## src/rtl/window_stats_tracker.sv

```systemverilog
// Per-window min/max/exact-sum tracker over a signed 8-bit sample stream.
// Completed records go through a 2-entry FIFO with valid/ready; overflow records are counted.
module window_stats_tracker #(
  parameter  int WINDOW = 16,
  localparam int SUM_W  = 8 + $clog2(WINDOW)
) (
  input  logic             clk,
  input  logic             rst,
  input  logic             en,
  input  logic             in_valid,
  input  logic [7:0]       in_sample,
  output logic             out_valid,
  input  logic             out_ready,
  output logic [7:0]       out_min,
  output logic [7:0]       out_max,
  output logic [SUM_W-1:0] out_sum,
  output logic [7:0]       drop_count,
  output logic [1:0]       dbg_state
);

  localparam int CNT_W = (WINDOW > 1) ? $clog2(WINDOW) : 1;

  // Handshake: a record moves to the consumer on a rising edge where
  // en && out_valid && out_ready; out_valid never depends on out_ready.
  typedef enum logic [1:0] {
    S_EMPTY = 2'd0,
    S_ONE   = 2'd1,
    S_FULL  = 2'd2
  } buf_state_t;

  buf_state_t       r_state;
  logic [CNT_W-1:0] r_cnt;
  logic [7:0]       r_min_acc;
  logic [7:0]       r_max_acc;
  logic [SUM_W-1:0] r_sum_acc;

  // Head entry doubles as the output register so fields hold after the last pop.
  logic [7:0]       r_head_min;
  logic [7:0]       r_head_max;
  logic [SUM_W-1:0] r_head_sum;
  logic [7:0]       r_tail_min;
  logic [7:0]       r_tail_max;
  logic [SUM_W-1:0] r_tail_sum;
  logic [7:0]       r_drop_count;

  logic             w_accept;
  logic             w_first;
  logic             w_last;
  logic             w_complete;
  logic             w_pop;
  logic             w_push;
  logic             w_drop;
  logic [SUM_W-1:0] w_sample_ext;
  logic [7:0]       w_new_min;
  logic [7:0]       w_new_max;
  logic [SUM_W-1:0] w_new_sum;

  assign w_accept     = en && in_valid;
  assign w_first      = (r_cnt == '0);
  assign w_last       = (r_cnt == CNT_W'(WINDOW - 1));
  assign w_complete   = w_accept && w_last;
  assign w_sample_ext = {{(SUM_W-8){in_sample[7]}}, in_sample};

  always_comb begin
    w_new_min = in_sample;
    w_new_max = in_sample;
    w_new_sum = w_sample_ext;
    if (!w_first) begin
      w_new_min = ($signed(in_sample) < $signed(r_min_acc)) ? in_sample : r_min_acc;
      w_new_max = ($signed(in_sample) > $signed(r_max_acc)) ? in_sample : r_max_acc;
      w_new_sum = r_sum_acc + w_sample_ext;
    end
  end

  assign w_pop  = en && (r_state != S_EMPTY) && out_ready;
  assign w_push = w_complete && ((r_state != S_FULL) || w_pop);
  assign w_drop = w_complete && !w_push;

  always_ff @(posedge clk) begin
    if (rst) begin
      r_cnt     <= '0;
      r_min_acc <= '0;
      r_max_acc <= '0;
      r_sum_acc <= '0;
    end else if (w_accept) begin
      r_min_acc <= w_new_min;
      r_max_acc <= w_new_max;
      r_sum_acc <= w_new_sum;
      r_cnt     <= w_last ? '0 : r_cnt + CNT_W'(1);
    end
  end

  always_ff @(posedge clk) begin
    if (rst) begin
      r_state    <= S_EMPTY;
      r_head_min <= '0;
      r_head_max <= '0;
      r_head_sum <= '0;
      r_tail_min <= '0;
      r_tail_max <= '0;
      r_tail_sum <= '0;
    end else begin
      case (r_state)
        S_EMPTY: begin
          if (w_push) begin
            r_head_min <= w_new_min;
            r_head_max <= w_new_max;
            r_head_sum <= w_new_sum;
            r_state    <= S_ONE;
          end
        end
        S_ONE: begin
          if (w_push && w_pop) begin
            r_head_min <= w_new_min;
            r_head_max <= w_new_max;
            r_head_sum <= w_new_sum;
          end else if (w_push) begin
            r_tail_min <= w_new_min;
            r_tail_max <= w_new_max;
            r_tail_sum <= w_new_sum;
            r_state    <= S_FULL;
          end else if (w_pop) begin
            r_state    <= S_EMPTY;
          end
        end
        S_FULL: begin
          if (w_pop) begin
            r_head_min <= r_tail_min;
            r_head_max <= r_tail_max;
            r_head_sum <= r_tail_sum;
            if (w_push) begin
              r_tail_min <= w_new_min;
              r_tail_max <= w_new_max;
              r_tail_sum <= w_new_sum;
            end else begin
              r_state <= S_ONE;
            end
          end
        end
        default: r_state <= S_EMPTY;
      endcase
    end
  end

  always_ff @(posedge clk) begin
    if (rst) begin
      r_drop_count <= '0;
    end else if (w_drop && (r_drop_count != 8'd255)) begin
      r_drop_count <= r_drop_count + 8'd1;
    end
  end

  assign out_valid  = (r_state != S_EMPTY);
  assign out_min    = r_head_min;
  assign out_max    = r_head_max;
  assign out_sum    = r_head_sum;
  assign drop_count = r_drop_count;
  assign dbg_state  = r_state;

endmodule

```

## config.mk

```make
export PLATFORM = asap7
export DESIGN_NAME = window_stats_tracker
export DESIGN_NICKNAME = d
export VERILOG_FILES = /design/src/rtl/window_stats_tracker.sv
export SDC_FILE = /design/constraint.sdc
export NUM_CORES = 1
export LEC_CHECK = 0
export ABC_CLOCK_PERIOD_IN_PS = 577
export BUFFER_PORTS_ARGS = -buffer_cell BUFx3_ASAP7_75t_R
export CAP_MARGIN = 15
export CORE_MARGIN = 1.2
export CORE_UTILIZATION = 50
export CORNER = TC
export CTS_BUF_LIST = BUFx16f_ASAP7_75t_R
export DETAILED_ROUTE_END_ITERATION = 8
export PLACE_DENSITY = 0.69
export SLEW_MARGIN = 40
export SYNTH_ARGS = -nofsm -noshare
export SYNTH_HDL_FRONTEND = slang
export SYNTH_SLANG_ARGS = --single-unit
```

## constraint.sdc

```tcl
# times in ps, capacitances in fF
create_clock -name clk -period 577 [get_ports clk]
set_input_delay 115.4 -clock clk [delete_from_list [all_inputs] [get_ports clk]]
set_output_delay 115.4 -clock clk [all_outputs]
set_load 2 [all_outputs]
```

== Yosys cells after proc, flatten, opt, wreduce, memory -nomap -nowiden ==
Cells that the tools add are included.
Cells by class
  $add $sub $neg: 3
  multipliers: 0
  div/mod/pow operators: 0
  order comparisons: 2
  equality and inequality tests: 11
  shift-type cells: 0
  muxes and demuxes: 37
  bitwise operators: 0
  reduce and logical (&&, ||, !) cells: 18
Operators with widths (number)
  2-to-1 mux 8 bit: 16
  2-to-1 mux 12 bit: 7
  one-hot mux 8 bit (3 select lines): 2
  one-hot mux 12 bit (3 select lines): 1
  one-hot mux 8 bit (2 select lines): 2
  one-hot mux 12 bit (2 select lines): 1
  adder 12 bit: 1
  2-to-1 mux 2 bit: 6
  != test 2 bit, second input constant: 6
  adder 8 x 1 -> 8 bit, second input constant: 1
  greater-than comparator 8 bit: 1
  logical AND 1 bit: 8
  less-than comparator 8 bit: 1
  != test 8 bit, second input constant: 1
  one-hot mux 2 bit (3 select lines): 1
  AND reduction 5 bit: 1
  adder 4 x 1 -> 4 bit, second input constant: 1
  equality test 4 bit, second input constant: 1
  logical NOT 4 bit: 1
  2-to-1 mux 4 bit: 1
  AND reduction 4 bit: 1
  nonzero test 2 bit: 2
  != test 3 bit, second input constant: 1
  AND reduction 3 bit: 1
  other kinds (6): 6
Word-level totals
  flip-flop bits (word level): 98
  bits in latches: 0
  memory bits (writable): 0
  bits in read-only memories: 0
  output and inout port bits: 39
  logic and storage cells: 83
  memories kept: 0

== Depth between registers and ports, before layout ==
Gate-level depths: netlist of the first run.
  depth in word-level cells: 8
  depth in mapped cells: 12

== Least setup slack after synthesis of the first run ==
No wires, ideal clock.
  path type: in2reg
  start point: in in_sample[0]
  end point: reg r_head_sum[7], in the netlist out_sum[7]
  setup time: 6.8 ps
  data arrival time: 480.1 ps
  setup slack: 90.1 ps
  cell stages on the path: 12
  cells stage by stage: BUFx4f > AND2x2 > FAx1 > INVx1 > FAx1 > INVx1 > OA211x2 > OA31x2 > OR5x1 > OA211x2 > AO21x1 > OA211x2
Between the ends
  longest elaborated chain between the ends: 4
  elaborated cells between the ends (all ways): 5
  classes of those cells: add/sub (1); mux (4)
Ends and longest elaborated chain
  start, declared: line 11  | input logic [7:0] in_sample,
  adder 12 bit *: line 71  | w_new_sum = r_sum_acc + w_sample_ext;
  2-to-1 mux 12 bit *: line 68  | if (!w_first) begin
  2-to-1 mux 12 bit (on tied branches): line 113, 105
  one-hot mux 12 bit (3 select lines) *: line 103  | case (r_state)
  end signal, assigned: line 108  | r_head_sum <= w_new_sum;
  end signal, assigned: line 116  | r_head_sum <= w_new_sum;
  end signal, assigned: line 130  | r_head_sum <= r_tail_sum;
  end, declared: line 40  | logic [SUM_W-1:0] r_head_sum;
Mark *: on every way between the ends. The rest lies on a longest branch, timed or not. The select of a mux whose other input is x is not followed.
A chain may end at the register's enable or synchronous reset.

== Worst setup path in the final report of the first run ==
Same ends and word-level chain as after synthesis.

==> summary.md, run 1 <==
Setup repair after global routing left no endpoint under its margin. The total number of yosys warnings is 1, and the first-pass detailed-route iteration total is 4. The first global-routing pass estimated 2980 um of wire. The worst path needs 469 ps of the cycle, external delays included. 52 I/O pins were placed. Synthesis instantiated 47 different standard cells from the library. Synthesis produced a netlist with a net count of 748. The placed wire-length estimate was 1300 um. The launching point of the worst reg2reg path is r_sum_acc[0].

The slowest library cell on the worst path was FAx1_ASAP7_75t_R. In this run the static leakage power is 0.0921 uW. The number of buffers created by CTS was 9; the maximum number of pins on one net before global-route repair was 46. The clock edge transition at the registers on the reported setup and hold paths works out to 12 ps. Highest ir drop seen on vdd: 1930 uV.

Endpoint of the worst setup timing path: out_sum[7]. Cell accounting for the most synthesized area: DFFHQNx1_ASAP7_75t_R. The later pin in the worst-skew pair is clocked with a latency of 49 ps. For the worst setup path, the data arrival time is 509 ps. For this configuration, the core starts out at a cell density of 50.8%. The routed design has 1870 um of wire. Summed over all layers, the global routing overflow is 0. Counting flops and latches in the post-synthesis netlist gives 98. By count the netlist is led by 98 x DFFHQNx1_ASAP7_75t_R, 85 x NAND2x1_ASAP7_75t_R, 73 x INVx1_ASAP7_75t_R.

The total die area came out at 249 um2. Final worst slack: 108 ps. The global routing usage summed across all routing layers was 9.16%.

Of the cells placed in the final design, the portion with a size suffix greater than 1 is 32.3%. The H-tree generated during clock tree synthesis spans 3 levels. At the pin with the least slew margin, the transition time is 177 ps.

The setup path with the least slack is of type in2reg. The cell count after synthesis came out at 733. The logs give 0 for the final-report hold violation count and 0.547 for the routability-driven placement congestion ratio. The DRC violation count after routing was 0. The number of global-route vias before repair was 6062; the floorplan die height was 15.8 um. By area the synthesized netlist is led by DFFHQNx1_ASAP7_75t_R 32%, NAND2x1_ASAP7_75t_R 8.3%, OA211x2_ASAP7_75t_R 6.9%, OR3x1_ASAP7_75t_R 3.9%, AO21x1_ASAP7_75t_R 3.7%.

Setup violation total in the final timing report: 0. In this run the critical register-to-register path is captured at out_sum[7]. In this run the mean area of a mapped cell was 0.122 um2.

On the worst path, the slowest cell contributes a delay of 53 ps. The top cell type's share of synthesized area was 31.9%; the share of the clock period used by the worst path after layout was 81.4%. The buffer type at the clock tree root is BUFx16f_ASAP7_75t_R.

The minimum setup slack after placement was 63.9 ps; the number of buffers inserted for hold repair after clock tree synthesis was 0. After detailed routing, the average wire length per cell comes to 2.22 um. For this run, the leading register cell type out of synthesis is DFFHQNx1_ASAP7_75t_R. The vias per cell came out at 7.84. The clock net in this run drives a total of 98 sinks.

Along the worst path, the maximum fanout reaches 9. After floorplanning, the core was divided into 49 placement rows. The tools report the post-CTS setup buffer count as 0. In this run the worst hold path is classified as reg2reg. After clock tree synthesis, the repair step resized 0 gates.

The buffer depth of the longest clock path was 2; the depth of the worst register-to-register path was 12. The die is 15.8 um wide. For the worst setup path, the data required time is 617 ps. In this run the standard cell core region covers 176 um2. Most common cell in the synthesized netlist: DFFHQNx1_ASAP7_75t_R. Walking the worst path, the cells encountered are BUFx3 > AND2x2 > FAx1 > INVx1 > FAx1 > INVx1 > OA211x2 > OA31x2 > OR5x1 > OA211x2 > AO21x1 > OA211x2. In this run the register-to-register setup slack is 130 ps. TritonCTS built the clock tree. On the final layout, the worst clock skew is 4.22 ps. The count of final max-slew check failures is 0, and the number of DRC violations after detailed-routing iteration 0 is 159. Timing would allow up to 2130 MHz.

The run gives 0 as the final antenna-violating net count. The run finished with clean final reports. The area growth from synthesis to layout is 7.84%. Setup total negative slack on the finished layout was measured at 0 ps. The run gives 757 as the final-stage net count. Diode insertion count for antenna repair: 0. For this run, the register share of the synthesized area comes to 31.9%. The synthesized cell area was 89.7 um2; the power density over the cells was 5080 nW/um2. Total via count in the routed design: 6620. The worst setup path is launched from an input pin.

Tracing the worst setup path back leads to its startpoint at in_sample[0]. The count of buffers added on input and output ports is 51. STA classifies the critical path endpoint as a register. The cell depth of the worst min-delay path was 1. The most repeated library cell on the critical path was OA211x2_ASAP7_75t_R. For this run, asynchronously set or reset flops after synthesis account for 0%. The relative max-transition margin was 44.6%. The tool flagged a number of max-cap violations equal to 0.
## critical path: cells and delay by family
kind                       cells  cell delay, ps
AOI/OAI and AO/OA              5             174
adders and majority gates      2              83
and+or+nand+nor                2              73
buffers and inverters          3              61
## layer usage
layer,share of wire [%],vias to the layer above,wire [um],GRT usage (%)
M7,0,-,0,0
M6,0,0,0,0
M5,1.5,0,28,1.93
M4,8.4,35,157,2.20
M3,49,334,920,18.5
M2,41,3670,766,21.8
M1,-,2581,-,-
## registers in the layout, indices dropped and copies added (netlist names)
name	flops
r_tail_sum	12
r_cnt	4
out_min	8
out_sum	12
r_max_acc	8
r_tail_min	8
dbg_state	2
r_min_acc	8
r_sum_acc	12
drop_count	8
out_max	8
r_tail_max	8
## where the power goes
group          switching (uW)  internal (uW)  leakage, uW
Combinational            41.5           32.3       0.0651
Sequential               7.17            208       0.0216
Clock                    80.5            122      0.00545
## worst min path at each step
| stage | start | to | slack (ps) |
|---|---|---|---|
| finish | drop_count[7] | drop_count[7] | 58 |
| global route | drop_count[7] | drop_count[7] | 61 |
| CTS | drop_count[7] | drop_count[7] | 59 |
| detailed placement | drop_count[7] | drop_count[7] | 58 |
| global placement | drop_count[7] | drop_count[7] | 57 |
| floorplan | drop_count[7] | drop_count[7] | 55 |
## layout by cell type (no fill, tap or decap), types with 2 or more instances in the layout
cell and count:
AND2x2_ASAP7_75t_R 31, AND3x1_ASAP7_75t_R 35, AND3x2_ASAP7_75t_R 2, AND4x1_ASAP7_75t_R 31, AND5x1_ASAP7_75t_R 2, AO211x2_ASAP7_75t_R 3
AO21x1_ASAP7_75t_R 37, AO221x1_ASAP7_75t_R 12, AO222x2_ASAP7_75t_R 2, AO22x1_ASAP7_75t_R 6, AO32x1_ASAP7_75t_R 5, AOI211x1_ASAP7_75t_R 6
AOI21x1_ASAP7_75t_R 7, AOI22x1_ASAP7_75t_R 2, BUFx16f_ASAP7_75t_R 10, BUFx3_ASAP7_75t_R 56, DFFHQNx1_ASAP7_75t_R 98, FAx1_ASAP7_75t_R 2
INVx1_ASAP7_75t_R 72, INVx2_ASAP7_75t_R 5, INVx3_ASAP7_75t_R 3, MAJx2_ASAP7_75t_R 5, NAND2x1_ASAP7_75t_R 85, NAND3x1_ASAP7_75t_R 3
NOR2x1_ASAP7_75t_R 19, NOR3x1_ASAP7_75t_R 2, OA211x2_ASAP7_75t_R 53, OA21x2_ASAP7_75t_R 20, OA31x2_ASAP7_75t_R 4, OAI21x1_ASAP7_75t_R 17
OR2x2_ASAP7_75t_R 19, OR3x1_ASAP7_75t_R 40, OR4x1_ASAP7_75t_R 15, OR5x1_ASAP7_75t_R 5, XNOR2x1_ASAP7_75t_R 2, XNOR2x2_ASAP7_75t_R 10
XOR2x2_ASAP7_75t_R 7
## cell families after synthesis
group	after synthesis	synth area share [%]
compound gates	180	24.1
xor+xnor	20	3.63
fa+ha+maj	7	1.19
buf+inv	136	9.14
flops	98	31.9
simple gates	292	30.1
## layout make-up
type                       count  area (um2)
clock buffer                  10        3.21
clock inverter                 5       0.335
fill                         918        79.8
inverter                      75        3.32
multi-input combinational    499        52.9
sequential                    98        28.6
tap                           98        2.86
timing repair buffer          59        5.48
## stage by stage
step	total power, uW	area, um2	hold WS [ps]	instances	utilization, %
6_report	492	96.7	58.1	844	54.8
5_1_grt	503	96.7	60.6	844	54.8
4_1_cts	493	96.7	58.5	844	54.8
3_5_place_dp	294	93.2	58.5	829	52.8
3_3_place_gp	292	92.7	57.2	827	52.5
2_1_floorplan	286	89.7	54.7	733	-
No activity file was read; power rests on OpenSTA's default activity.
==> inputs of run 2 (changes only) <==
- ABC_CLOCK_PERIOD_IN_PS: 577 -> 440
- clock period: 577 -> 440 ps (I/O delays scaled with it)
==> summary.md, run 2 (same netlist as run 1, synthesis figures left out) <==
The flow ran to the end, and the final reports show no timing, DRC or antenna violations. The maximum number of pins on one net before global-route repair is 40 (-13%), and the worst endpoint required time is 482 ps (-135 ps). The total buffers and inverters traversed by the critical path works out to 3 (unchanged). The buffer type at the clock tree root was BUFx16f_ASAP7_75t_R. The min-delay analysis places its worst path in the category reg2reg.

The clock network latency to the later pin of the worst-skew pair was 50 ps (about the same); the actual slew at the worst max-slew pin was 159 ps (-18.4 ps). The leading cell type in the layout, fill and taps excluded was DFFHQNx1_ASAP7_75t_R. The logs give 55.8% (+1.0 points) for the core utilization of the finished layout and 1350 um (+4.3%) for the placed wire-length estimate.

The layout overhead on the synthesized area was 9.85%. The relative max-transition margin was 50.4% (+5.8 points). The maximum single-stage delay on the critical path is 57 ps (+4 ps).

Port buffer count: 51 (unchanged). The critical path endpoint category was a register. The die extent in x is 15.8 um (unchanged). The tools report the arrival time of data at the critical path endpoint as 453 ps (-57 ps).

The run gives 2420 uV (+25%) as the highest ir drop seen on vdd. Tracing the worst setup path back leads to its startpoint at r_sum_acc[0]. The floorplan die height came out at 15.8 um (unchanged). The routability-driven placement congestion ratio is 0.562 (+2.8%), and the final instance area is 98.5 um2 (+1.9%).

The DRC violation count after routing was 0 (unchanged); the diode insertion count for antenna repair was 0 (unchanged). The starting density of the core is 50.8% (unchanged), and the setup violation total in the final timing report is 0 (unchanged). The number of rows created at floorplan was 49 (unchanged); the global routing usage summed across all routing layers was 9.39% (+0.22 points). The number of levels in the clock H-tree is 3 (unchanged). For the final-stage net count, the log shows 770 (+1.7%). The instance area after placement is 94.1 um2 (+1.0%), and the clock edge transition at the registers on the reported setup and hold paths is 15 ps (+3 ps). The run gives 914 (-0.44%) as the number of fillers in the final layout. The max-capacitance violation count was 0 (unchanged). The amount of wire on M4 after detailed routing is 176 um (+12%), and the aggregate routed wire length is 1930 um (+2.9%). The wire length the detailed router placed on M2 was 762 um (-0.52%). The final antenna-violating net count was 0 (unchanged). TritonCTS built the clock tree. The placeable core area was 176 um2 (unchanged).

For the buffer depth of the longest clock path, the log shows 2 (unchanged). The launching element type of the critical path is a register. The vias per cell was 7.86 (+0.23%). The kind of cell adding the most delay to the critical path was compound AO/OA/AOI/OAI gates. Achievable frequency: 2430 MHz.

The run gives 9 (unchanged) as the number of buffers created by CTS. In this run the most critical hold path is launched from drop_count[7]. Share of the clock period used by the worst path after layout: 93.4%. The logs give 0 ps (unchanged) for the total negative slack for setup checks and 0 (unchanged) for the number of buffers inserted for hold repair after clock tree synthesis. The tools report the number of sinks handled by clock tree synthesis as 98 (unchanged). Number of global-route vias before repair: 6084 (+0.36%). The routed design could run at a clock period as short as 411 ps. The total die area was 249 um2 (unchanged).

The final-report hold violation count was 0 (unchanged); the fraction of final layout cells sized beyond drive strength 1 was 33.6% (+1.2 points). The final routed wire length divided by cell count works out to 2.24 um (+1.2%). The classification of the worst setup path was reg2reg.

The post-CTS setup buffer count came out at 0 (unchanged). Largest fanout of any net on the critical path: 4 (-5). Routed signal wires occupy layers up through M5. First-pass detailed-route iteration total: 4 (unchanged).

Leaving out fill and tap cells, the most frequent cells in the layout are 98 x DFFHQNx1_ASAP7_75t_R, 85 x NAND2x1_ASAP7_75t_R, 72 x INVx1_ASAP7_75t_R. Global-route wire length before repair: 3010 um (+0.94%). The power density over the cells is 6850 nW/um2 (+35%), and the M3 routed wirelength is 952 um (+3.5%).

For the total via count in the routed design, the log shows 6745 (+1.9%). The run gives 0.0945 uW (+2.6%) as the reported leakage power. The tools report the count of final max-slew check failures as 0 (unchanged). The slowest stage of the critical path is the DFFHQNx1_ASAP7_75t_R cell. The startpoint identified for the worst register-to-register timing path is r_sum_acc[0]. For the clock skew, the log shows 4.99 ps (+0.769 ps). For the number of primary I/O pins, the log shows 52 (unchanged). The signal on the critical path passes through INVx1 > AND2x4 > FAx1 > INVx1 > FAx1 > BUFx3 > AOI221x1 > OA31x2 > OR5x1 > OA211x2 > AO21x1 > OA211x2.

The logs give 0 (unchanged) for the number of gates resized after cts and 208 (+31%) for the number of DRC violations after detailed-routing iteration 0. Setup repair after global routing left no endpoint under its margin. The global route total overflow was 0 (unchanged).
[run 2: cell count changes in the layout (fill, tap and decap cells not counted), sizes merged]
cell,delta
INV,-2
BUF,+14
CKINVDC,+2
[run 2: worst paths after layout]
path	to	slack [ps]	cells past startpoint
min reg2reg	drop_count[7]	57	1
min	drop_count[7]	57	1
max	out_sum[7]	29	12
max reg2reg	out_sum[7]	29	12
[run 2: final cells by class]
class,instances,area (um2),share of cell area [%]
Clock buffer,11,3.53,3.58
Timing Repair Buffer,72,6.36,6.45
Clock inverter,5,0.889,0.903
Sequential cell,98,28.6,29.0
Multi-Input combinational cell,499,53.0,53.8
Inverter,75,3.32,3.37
Tap cell,98,2.86,2.90
[run 2: report_power, final]
part | internal (uW) | switching (uW)
Combinational | 43.4 | 54.9
Clock | 178 | 117
Sequential | 273 | 9.55
[run 2: through the flow]
| stage | cells | worst slack, ps | power, uW | hold WS, ps |
|---|---|---|---|---|
| detailed placement | 842 | 5.90 | 387 | 57.1 |
| global route | 858 | 13.1 | 689 | 59.7 |
| floorplan | 733 | -5.11 | 376 | 54.7 |
| CTS | 858 | 30.6 | 676 | 57.1 |
| global placement | 842 | 9.38 | 386 | 57.0 |
| finish | 858 | 29.2 | 675 | 56.6 |
[run 2: worst reg2reg max path: cells and delay by family, from the launching register on]
kind	cells	stage delay [ps]
DFF	1	57
buffers and inverters	3	70
AOI/OAI and AO/OA	5	155
adders and majority gates	2	59
and+or+nand+nor	2	62
[run 2: metal layers]
layer	track usage [%]	up-vias
M7	0	-
M6	0	0
M2	21.7	3721
M5	2.48	0
M3	19.3	380
M4	2.09	38
M1	-	2606
==> inputs of run 3 (changes only) <==
- CORE_ASPECT_RATIO: not set -> 0.5
==> summary.md, run 3 (same netlist as run 1, synthesis figures left out) <==
STA classifies the critical path endpoint as a register. The DRC violation count after routing is 0 (unchanged), and the number of placed instances with taps included is 814 (-3.3%). The total via count in the routed design is 6671 (-1.1%). The logs give 50 ps (about the same) for the clock network latency to the later pin of the worst-skew pair and 173 um2 (-2.0%) for the placeable core area. The port buffer count works out to 51 (unchanged). The tools report the number of DRC violations after detailed-routing iteration 0 as 156 (-25%). The flow ran to the end, and the final reports show no timing, DRC or antenna violations.

The run gives 1300 um (-3.9%) as the placed wire-length estimate. The library cell used most frequently in the layout, excluding fill and tap cells, is DFFHQNx1_ASAP7_75t_R. For the achievable frequency, the log shows 2440 MHz (+0.44%). Post-CTS setup buffer count: 0 (unchanged). Highest ir drop seen on vdd: 3150 uV (+30%).

The logs give 960 (+5.0%) for the number of fillers in the final layout and 0 (unchanged) for the count of final max-slew check failures. In the layout the commonest cells are 98 x DFFHQNx1_ASAP7_75t_R, 85 x NAND2x1_ASAP7_75t_R, 73 x INVx1_ASAP7_75t_R, 73 x BUFx3_ASAP7_75t_R, 53 x OA211x2_ASAP7_75t_R. Overall power after layout: 649 uW (-3.9%). The tightest min-delay check is of the reg2reg type.

The run gives 452 ps (about the same) as the arrival time of data at the critical path endpoint. The fraction of final layout cells sized beyond drive strength 1 was 33.6% (+0.043 points). The power density over the cells is 6690 nW/um2 (-2.4%). Actual slew at the worst max-slew pin: 136 ps (-23.0 ps). For the non-filler instance count after layout, the log shows 830 (-3.3%). The clock edge transition at the registers on the reported setup and hold paths was 13 ps (-2 ps). The layout overhead on the synthesized area came out at 8.14%. The run gives 772 (+0.26%) as the final-stage net count. The tools report the number of global-route vias before repair as 6110 (+0.43%).

The total die area came out at 253 um2 (+1.6%). The floorplan die height is 11.9 um (-25%), and the global routing usage summed across all routing layers is 9.15% (-0.24 points). The number of buffers inserted for hold repair after clock tree synthesis came out at 0 (unchanged).

The tools report the aggregate routed wire length as 1900 um (-1.5%). The final-report hold violation count came out at 0 (unchanged). For the max-capacitance violation count, the log shows 0 (unchanged).

Final antenna-violating net count: 0 (unchanged). The tools report the first-pass detailed-route iteration total as 4 (unchanged). The number of levels in the clock H-tree was 3 (unchanged). Worst endpoint required time: 483 ps (about the same).

The number of primary I/O pins came out at 52 (unchanged). The logs give 56.1% (+0.23 points) for the core utilization of the finished layout and 34 (-31%) for the number of rows created at floorplan. Die extent in x: 21.3 um (+35%).

The tools report the setup violation total in the final timing report as 0 (unchanged). The run gives 0.0939 uW (-0.58%) as the reported leakage power. Shortest period the worst path allows: 409 ps (-1.78 ps). The vias per cell was 8.04 (+2.2%); the clock skew was 4.40 ps (-0.592 ps). The relative max-transition margin is 57.6% (+7.2 points).

STA classifies the critical path startpoint as a register. Global-route wire length before repair: 3010 um (about the same). Setup repair after global routing left no endpoint under its margin.

The final routed wire length divided by cell count works out to 2.29 um (+1.8%). The buffer depth of the longest clock path was 2 (unchanged). Register-to-register setup slack: 31 ps (+2 ps). The global route total overflow is 0 (unchanged), and the largest fanout of any net on the critical path is 3 (-1). TritonCTS built the clock tree.

The diode insertion count for antenna repair is 0 (unchanged). Buffer type at the clock tree root: BUFx16f_ASAP7_75t_R. The logs give 9 (unchanged) for the number of buffers created by CTS and 46 (+15%) for the maximum number of pins on one net before global-route repair. The tools report the number of sinks handled by clock tree synthesis as 98 (unchanged). The classification of the worst setup path is reg2reg. The routability-driven placement congestion ratio is 0.570 (+1.4%).

The run gives 51.8% (+1.0 points) as the starting density of the core. The number of gates resized after cts is 0 (unchanged). The share of the clock period used by the worst path after layout came out at 93.0% (-0.40 points).

Worst slack on hold paths: 59.1 ps (+2.45 ps).
[run 3: changes by cell type in the layout (fill, tap and decap cells not counted)]
cell,before,now
BUFx16f_ASAP7_75t_R,11,10
BUFx3_ASAP7_75t_R,71,73
CKINVDCx5p33_ASAP7_75t_R,1,0
CKINVDCx6p67_ASAP7_75t_R,1,0
INVx1_ASAP7_75t_R,72,73
INVx2_ASAP7_75t_R,5,7
[run 3: cell type report]
class                           count  area, um2  share of cell area [%]
Clock inverter                      6      0.379                   0.391
Clock buffer                       10       3.21                    3.31
Timing Repair Buffer               74       6.53                    6.73
Sequential cell                    98       28.6                    29.5
Multi-Input combinational cell    499       53.0                    54.6
Tap cell                           68       1.98                    2.04
Inverter                           75       3.32                    3.43
[run 3: metrics by stage]
stage               area, um2  worst slack (ps)  TNS [ps]
floorplan                89.9             -5.11     -5.11
global placement         93.4              9.74         0
detailed placement       93.4              6.22         0
CTS                      97.0              32.4         0
global route             97.0              18.5         0
finish                   97.0              30.9         0
[run 3: worst max-delay path: stages (launching register included)]
cell                  delay, ps
DFFHQNx1_ASAP7_75t_R         56
INVx1_ASAP7_75t_R            18
AND2x4_ASAP7_75t_R           24
FAx1_ASAP7_75t_R             27
INVx1_ASAP7_75t_R            21
FAx1_ASAP7_75t_R             37
BUFx3_ASAP7_75t_R            30
AOI221x1_ASAP7_75t_R         20
OA31x2_ASAP7_75t_R           34
OR5x1_ASAP7_75t_R            38
OA211x2_ASAP7_75t_R          42
AO21x1_ASAP7_75t_R           23
OA211x2_ASAP7_75t_R          35
[run 3: final timing paths]
kind | to | depth (start not counted) | startpoint
setup reg to reg | out_sum[7] | 12 | r_sum_acc[0]
hold reg to reg | drop_count[7] | 1 | drop_count[7]
hold / removal | drop_count[7] | 1 | drop_count[7]
setup / recovery | out_sum[7] | 12 | r_sum_acc[0]
[run 3: report_power, final]
| group | total [uW] | internal (uW) | switching (uW) |
|---|---|---|---|
| clock network | 267 | 160 | 108 |
| logic | 98.8 | 44.0 | 54.7 |
| registers | 283 | 273 | 9.45 |
| total | 649 | 477 | 172 |
[run 3: routing by layer]
layer / vias up / routed length [um] / track usage [%]
M2: 3684 / 781 / 21.3
M4: 53 / 135 / 2.09
M6: 0 / 0 / 0
M1: 2612 / - / -
M3: 322 / 938 / 19.0
M7: - / 0 / 0
M5: 0 / 42 / 1.68
